--- src/rtl/mem_arbiter2.sv ---
// rtl/mem_arbiter2.sv - two-master round-robin arbiter on a PicoRV32-style valid/ready memory bus
// Optional slave watchdog enabled by defining TIMEOUT_EN.
module mem_arbiter2 #(
    parameter int TIMEOUT = 255
) (
    input  logic        clk,
    input  logic        reset,
    input  logic        m0_valid,
    output logic        m0_ready,
    input  logic [31:0] m0_addr,
    input  logic [31:0] m0_wdata,
    input  logic [3:0]  m0_wstrb,
    output logic [31:0] m0_rdata,
    input  logic        m1_valid,
    output logic        m1_ready,
    input  logic [31:0] m1_addr,
    input  logic [31:0] m1_wdata,
    input  logic [3:0]  m1_wstrb,
    output logic [31:0] m1_rdata,
    output logic        s_valid,
    input  logic        s_ready,
    output logic [31:0] s_addr,
    output logic [31:0] s_wdata,
    output logic [3:0]  s_wstrb,
    input  logic [31:0] s_rdata,
    output logic        timeout_err,
    output logic        timeout_master
);
    typedef enum logic [1:0] {IDLE, GRANT0, GRANT1} state_t;

    state_t state_q, state_d;
    logic   last_grant_q, last_grant_d;
    logic   granted, sel, sel_valid, other_valid, tfire, complete;

    always_comb begin
        granted     = (state_q != IDLE);
        sel         = (state_q == GRANT1);
        sel_valid   = sel ? m1_valid : m0_valid;
        other_valid = sel ? m0_valid : m1_valid;
        complete    = granted && (s_ready || tfire);
    end

`ifdef TIMEOUT_EN
    logic [15:0] timer_q, timer_d;
    logic        timeout_err_q, timeout_err_d;
    logic        timeout_master_q, timeout_master_d;

    // A slave ready in the expiry cycle wins, so the watchdog only fires on a stalled cycle.
    always_comb tfire = granted && sel_valid && !s_ready && (timer_q == 16'(TIMEOUT));

    always_comb begin
        timer_d          = timer_q;
        timeout_err_d    = timeout_err_q;
        timeout_master_d = timeout_master_q;
        if ((state_d != IDLE) && (state_d != state_q)) begin
            timer_d = '0;
        end else if (granted && !s_ready) begin
            timer_d = timer_q + 16'd1;
        end
        if (tfire) begin
            timeout_err_d    = 1'b1;
            timeout_master_d = sel;
        end
    end

    always_ff @(posedge clk or posedge reset) begin
        if (reset) begin
            timer_q          <= '0;
            timeout_err_q    <= 1'b0;
            timeout_master_q <= 1'b0;
        end else begin
            timer_q          <= timer_d;
            timeout_err_q    <= timeout_err_d;
            timeout_master_q <= timeout_master_d;
        end
    end

    assign timeout_err    = timeout_err_q;
    assign timeout_master = timeout_master_q;
`else
    assign tfire          = 1'b0;
    assign timeout_err    = 1'b0;
    assign timeout_master = 1'b0;
`endif

    // A finished grant hands straight to a waiting peer; the same master always passes through IDLE.
    always_comb begin
        state_d      = state_q;
        last_grant_d = last_grant_q;
        case (state_q)
            IDLE: begin
                if (m0_valid && (!m1_valid || last_grant_q)) begin
                    state_d      = GRANT0;
                    last_grant_d = 1'b0;
                end else if (m1_valid) begin
                    state_d      = GRANT1;
                    last_grant_d = 1'b1;
                end
            end
            default: begin
                if (complete) begin
                    if (other_valid) begin
                        state_d      = sel ? GRANT0 : GRANT1;
                        last_grant_d = !sel;
                    end else begin
                        state_d = IDLE;
                    end
                end else if (!sel_valid) begin
                    state_d = IDLE;
                end
            end
        endcase
    end

    always_ff @(posedge clk or posedge reset) begin
        if (reset) begin
            state_q      <= IDLE;
            last_grant_q <= 1'b1;
        end else begin
            state_q      <= state_d;
            last_grant_q <= last_grant_d;
        end
    end

    always_comb begin
        s_valid  = granted && sel_valid;
        s_addr   = '0;
        s_wdata  = '0;
        s_wstrb  = '0;
        if (granted) begin
            s_addr  = sel ? m1_addr  : m0_addr;
            s_wdata = sel ? m1_wdata : m0_wdata;
            s_wstrb = sel ? m1_wstrb : m0_wstrb;
        end
        m0_ready = complete && !sel;
        m1_ready = complete && sel;
        m0_rdata = (tfire && !sel) ? 32'hFFFF_FFFF : s_rdata;
        m1_rdata = (tfire && sel)  ? 32'hFFFF_FFFF : s_rdata;
    end
endmodule

--- config.mk ---
export PLATFORM = ihp-sg13g2
export DESIGN_NAME = mem_arbiter2
export DESIGN_NICKNAME = d
export VERILOG_FILES = /design/src/rtl/mem_arbiter2.sv
export SDC_FILE = /design/constraint.sdc
export NUM_CORES = 1
export LEC_CHECK = 0
export ABC_AREA = 1
export BUFFER_PORTS_ARGS = -buffer_cell sg13g2_buf_2
export CAP_MARGIN = 20
export CELL_PAD_IN_SITES_DETAIL_PLACEMENT = 1
export CELL_PAD_IN_SITES_GLOBAL_PLACEMENT = 2
export CORE_UTILIZATION = 11
export CTS_CLUSTER_SIZE = 4
export DETAILED_ROUTE_END_ITERATION = 12
export GPL_TIMING_DRIVEN = 0
export PLACE_DENSITY_LB_ADDON = 0.1
export SLEW_MARGIN = 30
export SYNTH_ARGS = -nofsm -noshare
export SYNTH_HDL_FRONTEND = slang
export SYNTH_SLANG_ARGS = --single-unit
--- constraint.sdc ---
create_clock -name clk -period 1.65 [get_ports clk]
set_clock_uncertainty 0.2 [all_clocks]
set_input_delay 0.165 -clock clk [delete_from_list [all_inputs] [get_ports clk]]
set_output_delay 0.165 -clock clk [all_outputs]
set_load 0.1 [all_outputs]
**Word level (Yosys, flattened, before mapping)**

Cells that the tools add are included.
W data, S select, Z words.

- Equal/unequal tests: 3
- Multiplexer cells: 20
- Reductions and logical operators: 14

Operators with widths:

| operator | count |
|---|---|
| $mux W32 | 4 |
| $mux W2 | 7 |
| $mux W4 | 2 |
| $mux W1 | 7 |
| $reduce_bool A2 Y1 | 3 |
| $logic_and A1 B1 Y1 | 5 |
| $ne A3 B1 Y1 const B | 1 |
| $ne A3 B3 Y1 const B | 1 |
| $reduce_and A3 Y1 | 1 |
| $eq A2 B2 Y1 const B | 1 |
| $logic_not A1 Y1 | 2 |
| $logic_not A2 Y1 | 1 |
| $reduce_and A2 Y1 | 1 |
| $logic_or A1 B1 Y1 | 1 |

- Register bits: 3
- Bits of input ports: 173
- Output and inout bits: 137
- Word-level logic and storage cells: 39

**Logic depth before layout (Yosys ltp)**

Gate-level depths: netlist of the first run.

- Depth in word-level cells: 5
- Gate-level depth with buffers: 9
- Mapped depth without buffers: 8

**Least setup slack after synthesis of the first run**

OpenSTA, ideal clock, no wires.

- Path kind: flip-flop to output port
- From: register state_q[1]
- To: output s_addr[14]
- Arrival: 1295 ps
- Slack: -10 ps
- Cell stages (with the launch flop): 6
- Path buffers: 3
- Path through: dfrbpq_1 -> nand2_2 -> buf_8 -> buf_8 -> buf_4 -> o21ai_1

- Word-level cells in the longest chain between the ends: 3
- Elaborated cells on any way between the ends: 4
- Those cells by class: eq/ne (1); mux (2); reduce/logical (1)

Ends and longest elaborated chain:

| what | RTL line | RTL |
|---|---|---|
| start: declaration | 31 | `state_t state_q, state_d;` |
| start signal: assignment | 120 | `state_q <= state_d;` |
| $eq A2 B2 Y1 | 37 | `sel = (state_q == GRANT1);` |
| $mux W32 | 131 | `s_addr = sel ? m1_addr : m0_addr;` |
| $mux W32 (*) | 130 | `if (granted) begin` |
| end: declaration | 22 | `output logic [31:0] s_addr,` |

Mark *: on every way between the ends. The rest lies on a longest branch, timed or not.

**Worst setup path after layout of the first run**

- From: register state_q[0]
- To: output s_addr[13]

Same word-level chain as after synthesis.

==> impl_metrics.py, run 1 <==
metrics = {
    "run": {
        "max_cap_viol_count": 0,
    },
    "sta": {
        "finalHoldWorstSlack_ns": 0.0515,
        "timing.final.crit_share": 0.925,
        "tightest_slew_ns": 0.232,
        "maxSlewViolCount": 0,
        "setup_viol_count_final": 0,
        "rsz0062_at_grt": "no",
        "number_of_max_fanout_violations_in_the_final_report": 0,
        "finalSetupTns_ns": 0,
        "max_freq_mhz": 655,
        "post-route-min-period_ns": 1.53,
        "report.final.hold_viol_count": 0,
        "timing.slew.headroom": 0.907,
    },
    "clock_tree": {
        "tritoncts_num_sinks": 3,
        "post_cts_hold_buffer_count": 0,
        "tritoncts": "built",
        "number_of_buffers_added_by_the_clock_tree_synthesis_step": 3,
        "htree_num_levels": 1,
        "clkTransAtPathRegs_ns": 0.02,
        "clk-insertion-delay-late_ns": 0.12,
        "root_buffer_cell": "sg13g2_buf_8",
        "cts_buffer_depth": 2,
    },
    "routing": {
        "routed_via_density": 4.11,
        "dr.first_iter.drc_count": 77,
        "drt.antenna.violating_nets": 0,
        "route.detailed.drc": 0,
        "routed_wl_um": 17000,
        "avgRoutedWirePerCell_um": 27.4,
        "vias": 2551,
        "drt_pre_antenna_iters": 4,
    },
    "floorplanning": {
        "die_width_um": 188,
        "placeableCoreArea_um2": 23100,
        "tap_cells": 0,
        "rows": 40,
        "die_y_um": 188,
        "floorplan.die_area_um2": 35500,
        "initial_utilization": 0.112,
        "io_pins": 310,
    },
    "finish": {
        "num_antenna_cells": 0,
        "post_route_cells_drive_above_1_share": 0.485,
        "layout_commonest_cell": "sg13g2_buf_2",
        "layoutNonFillerInstCount": 620,
        "finish.net_count": 794,
        "n_fill_cell": 1944,
        "utilization": 0.236,
        "area.growth.synth_to_final_pct": 111,
        "mostFrequentLayoutCells": "sg13g2_buf_2 (272), sg13g2_nand2_1 (85), sg13g2_buf_1 (81), sg13g2_inv_1 (74), sg13g2_o21ai_1 (69)",
        "post-route-cell-area_um2": 5450,
    },
    "logic_synthesis": {
        "synth.yosys.warnings": 1,
        "avgSynthCellArea_um2": 7.96,
        "seq_area_frac_synth": 0.0568,
        "yosysUniqueCellTypes": 17,
        "synthCells": 325,
        "synth_seq_cells": 3,
        "syn_area_um2": 2590,
    },
    "run_status": {
        "outcome": "complete, no violations",
    },
    "setup_path": {
        "crit_start": "state_q[0]",
        "kind_of_start_point_of_the_critical_path": "register",
        "timing_worst_setup_path_type": "register to primary output",
        "path_max_fanout": 8,
        "crit_arrival_ns": 1.16,
        "rr_endpoint": "last_grant_q",
        "worstPathRequired_ns": 1.28,
        "reg2regPathDepth": 6,
        "r2r_setup_slack_ns": 0.58,
        "worstSetupEndpointType": "primary output",
        "critical_path.endpoint": "s_addr[13]",
        "source_of_the_worst_register_to_register_timing_path": "state_q[0]",
    },
    "global_routing": {
        "antenna_found_initial": 0,
        "groute.usage.overall": 0.0599,
        "grt_max_degree": 9,
        "grt_pass1_wl_um": 23600,
        "via_count_of_the_first_global_routing_pass": 2794,
        "global_route.overflow_total": 0,
    },
    "power": {
        "power.leakage_nw": 1070,
        "max-vdd-ir-drop_uv": 13800,
        "pwr_density_cell_nw_per_um2": 902,
    },
    "place": {
        "final_estimated_routing_congestion_in_global_placement": 0.629,
        "dp.cells": 616,
        "io_buffer_count": 275,
        "dpl_cell_area_um2": 5200,
        "hpwl_um": 15700,
    },
    "hold_path": {
        "timing.hold.worst.class": "primary input to register",
    },
}
## synthesized netlist by cell type
library cell,number,area (µm²)
sg13g2_nand2_1,85,617
sg13g2_inv_1,73,397
sg13g2_buf_1,71,515
sg13g2_o21ai_1,69,626
sg13g2_buf_2,6,54.4
sg13g2_nand3_1,5,45.4
sg13g2_buf_8,3,70.8
sg13g2_dfrbpq_1,3,147
sg13g2_buf_4,2,29.0
sg13g2_a21oi_1,1,9.07
sg13g2_inv_4,1,10.9
sg13g2_nand2_2,1,10.9
sg13g2_nand2b_2,1,14.5
sg13g2_nor2_1,1,7.26
sg13g2_nor2_2,1,10.9
sg13g2_nor2b_2,1,12.7
sg13g2_tielo,1,7.26
## state kept, by name (all words and copies together), names as in the netlist
| name | cells |
|---|---|
| state_q | 2 |
| last_grant_q | 1 |
## area by class of cell
| class | instances | area, µm² | area share |
|---|---|---|---|
| repair buffers | 290 | 2780 | 0.510 |
| multi-input cells | 165 | 1350 | 0.248 |
| plain buffers | 82 | 670 | 0.123 |
| inverters | 74 | 408 | 0.0749 |
| flip-flops and latches | 3 | 151 | 0.0276 |
| clock buffers | 3 | 70.8 | 0.0130 |
| tie cells | 2 | 14.5 | 0.00266 |
| clock inverters | 1 | 5.44 | 0.000998 |
## what timing repair did
action	in CTS	in global routing
endpoints found under the setup margin	40	34
endpoints found under the hold margin	0	0
setup buffers	0	0
pin swaps	0	1
resized for setup	26	4
## through the flow
step | setup slack (ns) | power [mW]
2_1_floorplan | 0.00298 | 3.60
4_1_cts | 0.00845 | 4.97
5_1_grt | 0.0192 | 5.16
3_5_place_dp | -0.273 | 4.62
6_report | 0.124 | 4.92
3_3_place_gp | 0.308 | 4.56
## cell families after synthesis
logic type | share of synthesized area
AOI/OAI and AO/OA | 0.246
buffers and inverters | 0.417
DFF | 0.0568
other | 0.00281
and+or+nand+nor | 0.278
## critical path, cell delays in order, from the launching register on
cell and delay, ns:
sg13g2_dfrbpq_2 0.20, sg13g2_buf_8 0.08, sg13g2_buf_8 0.08, sg13g2_buf_4 0.09, sg13g2_buf_4 0.11, sg13g2_buf_2 0.09
sg13g2_buf_4 0.11, sg13g2_nand2_1 0.06, sg13g2_o21ai_1 0.07, sg13g2_buf_8 0.15
## where the power goes
part | internal (mW) | total, mW | switching, mW
Sequential | 0.155 | 0.183 | 0.0277
Clock | 0.135 | 0.170 | 0.0343
Combinational | 1.02 | 4.57 | 3.54
## routing by layer
layer	global-route usage	wire length, µm
Metal3	0.0934	7460
Metal5	0	0
Metal2	0.153	9490
Metal4	0	12
## worst min-delay path by stage
stage                         endpoint  cells after the start  slack, ns    startpoint
after global placement    last_grant_q                      2       0.09  last_grant_q
after detailed placement  last_grant_q                      2       0.09  last_grant_q
after global routing        state_q[1]                      3       0.06      m1_valid
after CTS                   state_q[1]                      3       0.06      m1_valid
after floorplan           last_grant_q                      2       0.07  last_grant_q
final                       state_q[1]                      3       0.05      m1_valid
Note: power is estimated with default switching activity, not from simulation.
==> run 2, diff against run 1 <==
Settings changed: ABC_AREA 1 to default, CORE_UTILIZATION 11 to 10, HOLD_SLACK_MARGIN from default to 0.08.
==> impl_metrics.py, run 2 <==
metrics = {
    "global_routing": {
        "grt_pass1_wl_um": 21600,
        "global_route.overflow_total": 0,
        "groute.usage.overall": 0.0568,
        "antenna_found_initial": 0,
        "via_count_of_the_first_global_routing_pass": 2573,
        "grt_max_degree": 9,
    },
    "sta": {
        "post-route-min-period_ns": 1.54,
        "timing.slew.headroom": 0.909,
        "setup_viol_count_final": 0,
        "report.final.hold_viol_count": 0,
        "max_freq_mhz": 647,
        "maxSlewViolCount": 0,
        "tightest_slew_ns": 0.229,
        "finalSetupTns_ns": 0,
        "number_of_max_fanout_violations_in_the_final_report": 0,
        "timing.final.crit_share": 0.936,
    },
    "logic_synthesis": {
        "yosys-mux-area-fraction": 0,
        "synthSimpleGateAreaFrac": 0.0546,
        "yosysUniqueCellTypes": 18,
        "avgSynthCellArea_um2": 9.25,
        "synth_seq_cells": 3,
        "seq_area_frac_synth": 0.0642,
        "syn_area_um2": 2290,
        "yosys.cell_count.top_type": "sg13g2_inv_1",
        "synth.yosys.warnings": 1,
        "ys_area_um2": 2290,
        "synth_compound_area_frac": 0.356,
        "synth-xor-area-share": 0,
        "synth_comb_area_leader": "buffers and inverters",
        "synth_top_area_share": 0.322,
        "synthTopCellsByArea": "sg13g2_a22oi_1 (32%), sg13g2_buf_1 (21%), sg13g2_inv_1 (17%)",
        "yosys_most_used_dff": "sg13g2_dfrbpq_1",
        "post-synth-top-area-cell": "sg13g2_a22oi_1",
        "synthCells": 248,
        "post_synth_most_frequent_cells": "sg13g2_inv_1 (73), sg13g2_a22oi_1 (68), sg13g2_buf_1 (66), sg13g2_buf_2 (7), sg13g2_buf_8 (7)",
    },
    "routing": {
        "routed_via_density": 4.39,
        "routed_wl_um": 16500,
        "vias": 2402,
        "routedLengthmetal2_um": 9900,
        "dr.first_iter.drc_count": 80,
        "detailroute.wirelength.metal3_um": 6530,
        "maxUsedRoutingLayer": "Metal4",
        "metal4_length_um": 33,
        "avgRoutedWirePerCell_um": 30.1,
        "drt_pre_antenna_iters": 4,
        "drt.antenna.violating_nets": 0,
        "route.detailed.drc": 0,
    },
    "floorplanning": {
        "die_y_um": 186,
        "placeableCoreArea_um2": 22200,
        "die_width_um": 186,
        "initial_utilization": 0.103,
        "io_pins": 310,
        "rows": 39,
        "tap_cells": 0,
        "floorplan.die_area_um2": 34800,
    },
    "clock_tree": {
        "cts_buffer_depth": 2,
        "htree_num_levels": 1,
        "number_of_buffers_added_by_the_clock_tree_synthesis_step": 3,
        "tritoncts": "built",
        "clk-insertion-delay-late_ns": 0.12,
        "tritoncts_num_sinks": 3,
        "root_buffer_cell": "sg13g2_buf_8",
        "clkTransAtPathRegs_ns": 0.02,
    },
    "finish": {
        "layoutNonFillerInstCount": 547,
        "final-seq-area_um2": 149,
        "utilization": 0.241,
        "mostFrequentLayoutCells": "sg13g2_buf_2 (250), sg13g2_inv_1 (74), sg13g2_buf_1 (73), sg13g2_a22oi_1 (68), sg13g2_buf_4 (33)",
        "n_fill_cell": 1816,
        "registers.top_by_ff_count": "state_q",
        "finish.net_count": 721,
        "num_antenna_cells": 0,
        "post_route_cells_drive_above_1_share": 0.559,
        "reg_top3": "state_q (2), last_grant_q (1)",
        "largest_register_ffs": 2,
        "area.growth.synth_to_final_pct": 134,
        "area_of_the_multi_input_gates_um2": 943,
        "layout_commonest_cell": "sg13g2_buf_2",
    },
    "setup_path": {
        "source_of_the_worst_register_to_register_timing_path": "state_q[0]",
        "r2r_setup_slack_ns": 0.49,
        "rr_endpoint": "state_q[0]",
        "timing_worst_setup_path_type": "register to primary output",
        "worstPathRequired_ns": 1.28,
        "worstSetupEndpointType": "primary output",
        "reg2regPathDepth": 6,
        "kind_of_start_point_of_the_critical_path": "register",
        "crit_arrival_ns": 1.18,
        "path_max_fanout": 8,
    },
    "run_status": {
        "outcome": "complete, no violations",
    },
    "run": {
        "max_cap_viol_count": 0,
    },
    "place": {
        "dp.cells": 539,
        "final_estimated_routing_congestion_in_global_placement": 0.577,
        "hpwl_um": 15100,
        "io_buffer_count": 275,
    },
    "hold_path": {
        "timing.hold.worst.class": "primary input to async pin",
    },
    "power": {
        "pwr_density_cell_nw_per_um2": 708,
        "power.leakage_nw": 1040,
        "max-vdd-ir-drop_uv": 6840,
    },
}
-- run 2: repair_timing --
action | in CTS | in global routing
resized for setup | 41 | 21
setup buffers | 0 | 2
setup endpoints to repair | 43 | 46
hold buffers | 2 | 0
endpoints found under the hold margin | 3 | 0
-- run 2: how the worst max path moves through the flow --
stage               startpoint          end  slack [ns]  depth (start not counted)
floorplan           state_q[1]   s_addr[14]        0.35                          6
global placement    state_q[1]   s_addr[16]        0.31                          7
detailed placement  state_q[1]   s_addr[20]       -0.18                          9
CTS                 state_q[0]   s_wdata[8]       0.005                          7
global route        state_q[1]  s_wdata[21]    -0.00007                          7
finish              state_q[1]    s_addr[3]        0.11                          7
-- run 2: cell families (layout without fill, tap and decap cells) --
kind of cell | count (synthesis) | after routing
flops | 3 | 3
other cells | 1 | 2
buf+inv | 155 | 453
simple gates | 13 | 13
compound gates | 76 | 76
-- run 2: cell type report --
type	instances	area share
plain buffers	82	0.149
clock buffers	3	0.0132
clock inverters	1	0.00102
inverters	73	0.0742
multi-input cells	89	0.176
flip-flops and latches	3	0.0278
tie cells	2	0.00271
repair buffers	294	0.556
-- run 2: through the flow --
stage / area, µm² / power [mW] / setup WS, ns / hold slack [ns]
3_5_place_dp: 4900 / 3.41 / -0.184 / 0.126
2_1_floorplan: 2300 / 2.67 / 0.347 / 0.0444
6_report: 5360 / 3.80 / 0.105 / 0.0918
5_1_grt: 5360 / 3.96 / -0.0000659 / 0.101
4_1_cts: 5230 / 3.73 / 0.00499 / 0.0908
3_3_place_gp: 4800 / 3.37 / 0.311 / 0.141
-- run 2: per-layer routing --
metal,vias up,global-route usage
Metal1,1339,-
Metal2,1055,0.155
Metal3,8,0.0802
Metal4,0,0
Metal5,-,0
-- run 2: report_power, final --
part	total [mW]	internal, mW	switching [mW]
clock	0.169	0.135	0.0333
combinational	3.47	0.963	2.51
sequential	0.158	0.137	0.0213
total	3.80	1.23	2.56
-- run 2: worst max-delay path, cell delays in order (launching register included) --
cell	delay, ns
sg13g2_dfrbpq_2	0.21
sg13g2_nor2b_2	0.13
sg13g2_buf_8	0.10
sg13g2_buf_8	0.08
sg13g2_buf_1	0.18
sg13g2_a22oi_1	0.10
sg13g2_inv_1	0.05
sg13g2_buf_2	0.22
==> run 3, diff against run 2 <==
Clock period 1.65 ns to 1.8 ns, I/O delays scaled along.
==> impl_metrics.py, run 3 (synthesis results as in run 2) <==
metrics = {
    "sta": {
        "rsz0062_at_grt": "no",
        "report.final.hold_viol_count": 0,
        "max_freq_mhz": 603,
        "post-route-min-period_ns": 1.66,
        "number_of_max_fanout_violations_in_the_final_report": 0,
        "tightest_slew_ns": 0.234,
        "timing.slew.headroom": 0.907,
        "timing.final.crit_share": 0.921,
        "minimum_setup_slack_in_the_final_design_ns": 0.142,
        "setup_viol_count_final": 0,
        "maxSlewViolCount": 0,
    },
    "global_routing": {
        "groute.usage.overall": 0.0566,
        "global_route.overflow_total": 0,
        "grt_pass1_wl_um": 21500,
        "antenna_found_initial": 0,
        "grt_max_degree": 9,
        "via_count_of_the_first_global_routing_pass": 2552,
    },
    "power": {
        "power.leakage_nw": 1050,
        "report.power.total_mw": 3.31,
        "max-vdd-ir-drop_uv": 2580,
        "pwr_density_cell_nw_per_um2": 651,
    },
    "setup_path": {
        "kind_of_start_point_of_the_critical_path": "register",
        "series_of_cell_instances_along_the_critical_path": "buf_2 -> buf_2 -> buf_2 -> buf_1 -> a22oi_1 -> inv_1 -> buf_2",
        "path_max_fanout": 8,
        "rr_endpoint": "state_q[0]",
        "source_of_the_worst_register_to_register_timing_path": "state_q[0]",
        "critical_path_cell_with_the_highest_stage_delay": "sg13g2_buf_2",
        "worstPathRequired_ns": 1.42,
        "crit_arrival_ns": 1.28,
        "delay_contributed_by_the_slowest_stage_of_the_critical_path_ns": 0.22,
        "critPathBufInv": 6,
        "timing.critical_path.max_delay_family": "buffers and inverters",
        "reg2regPathDepth": 6,
        "timing_worst_setup_path_type": "register to primary output",
        "worstSetupEndpointType": "primary output",
        "r2r_setup_slack_ns": 0.54,
        "timing.critical_path.mode_cell": "sg13g2_buf_2",
    },
    "finish": {
        "layout_commonest_cell": "sg13g2_buf_2",
        "registers.top_by_ff_count": "state_q",
        "mostFrequentLayoutCells": "sg13g2_buf_2 (274), sg13g2_buf_1 (78), sg13g2_inv_1 (74), sg13g2_a22oi_1 (68), sg13g2_buf_8 (11)",
        "finish.net_count": 719,
        "post_route_cells_drive_above_1_share": 0.549,
        "reg_top3": "state_q (2), last_grant_q (1)",
        "utilization": 0.229,
        "layoutNonFillerInstCount": 545,
        "post-route-cell-area_um2": 5090,
        "num_antenna_cells": 0,
        "largest_register_ffs": 2,
        "area.growth.synth_to_final_pct": 122,
    },
    "floorplanning": {
        "placeableCoreArea_um2": 22200,
        "tap_cells": 0,
        "rows": 39,
        "floorplan.die_area_um2": 34800,
        "die_y_um": 186,
        "initial_utilization": 0.103,
        "die_width_um": 186,
        "io_pins": 310,
    },
    "clock_tree": {
        "root_buffer_cell": "sg13g2_buf_8",
        "clk-insertion-delay-late_ns": 0.12,
        "number_of_buffers_added_by_the_clock_tree_synthesis_step": 3,
        "cts_buffer_depth": 2,
        "htree_num_levels": 1,
        "tritoncts_num_sinks": 3,
        "tritoncts": "built",
        "clkTransAtPathRegs_ns": 0.02,
    },
    "place": {
        "io_buffer_count": 275,
        "dpl_cell_area_um2": 4900,
        "preCtsSetupSlack_ns": -0.0485,
        "final_estimated_routing_congestion_in_global_placement": 0.577,
        "dp.cells": 539,
        "hpwl_um": 15100,
    },
    "routing": {
        "dr.first_iter.drc_count": 74,
        "routed_via_density": 4.37,
        "avgRoutedWirePerCell_um": 29.9,
        "vias": 2381,
        "drt.antenna.violating_nets": 0,
        "route.detailed.drc": 0,
        "routed_wl_um": 16300,
        "drt_pre_antenna_iters": 4,
    },
    "run": {
        "max_cap_viol_count": 0,
    },
    "hold_path": {
        "timing.hold.worst.class": "primary input to async pin",
    },
    "run_status": {
        "outcome": "complete, no violations",
    },
}
-- run 3: worst reg2reg max path, delay by kind of cell (launching register included) --
kind	cells	stage delay [ns]
buffers and inverters	4	0.56
DFF	1	0.21
and+or+nand+nor	1	0.08
AOI/OAI and AO/OA	1	0.08
-- run 3: worst max path at each step --
stage,slack [ns],cells after the start,start,end
6_report,0.14,7,state_q[0],s_wdata[7]
5_1_grt,0.02,7,state_q[0],s_addr[5]
4_1_cts,0.03,9,state_q[1],s_addr[20]
3_5_place_dp,-0.05,9,state_q[1],s_addr[20]
3_3_place_gp,0.45,7,state_q[1],s_addr[16]
2_1_floorplan,0.48,6,state_q[1],s_addr[14]
-- run 3: metal layers --
layer	vias to the layer above	track usage	wire, µm
Metal5	-	0	0
Metal4	0	0	40
Metal3	8	0.0798	6460
Metal2	1038	0.155	9810
Metal1	1335	-	-
-- run 3: cell type report --
type,count,area [µm²]
fill,1840,17100
buffer,82,798
timing repair buffer,292,2710
tie,2,14.5
clock buffer,3,70.8
inverter,73,397
clock inverter,1,5.44
sequential,3,149
multi-input combinational,89,943
-- run 3: through the flow --
step / hold WS (ns) / setup TNS (ns)
after floorplan: 0.0594 / 0
after global placement: 0.141 / 0
after detailed placement: 0.126 / -0.272
after CTS: 0.106 / 0
after global routing: 0.116 / 0
final: 0.107 / 0
-- run 3: timing repair --
item,in CTS,in global routing
hold endpoints to repair,3,0
hold buffers,2,0
gates resized for setup,11,5
endpoints found under the setup margin,9,10
pin swaps,0,0
setup buffers,0,0
-- run 3: where the power goes --
| group | switching (mW) | internal [mW] | total (mW) |
|---|---|---|---|
| combinational | 2.28 | 0.737 | 3.01 |
| sequential | 0.0198 | 0.125 | 0.145 |
| clock | 0.0308 | 0.123 | 0.155 |
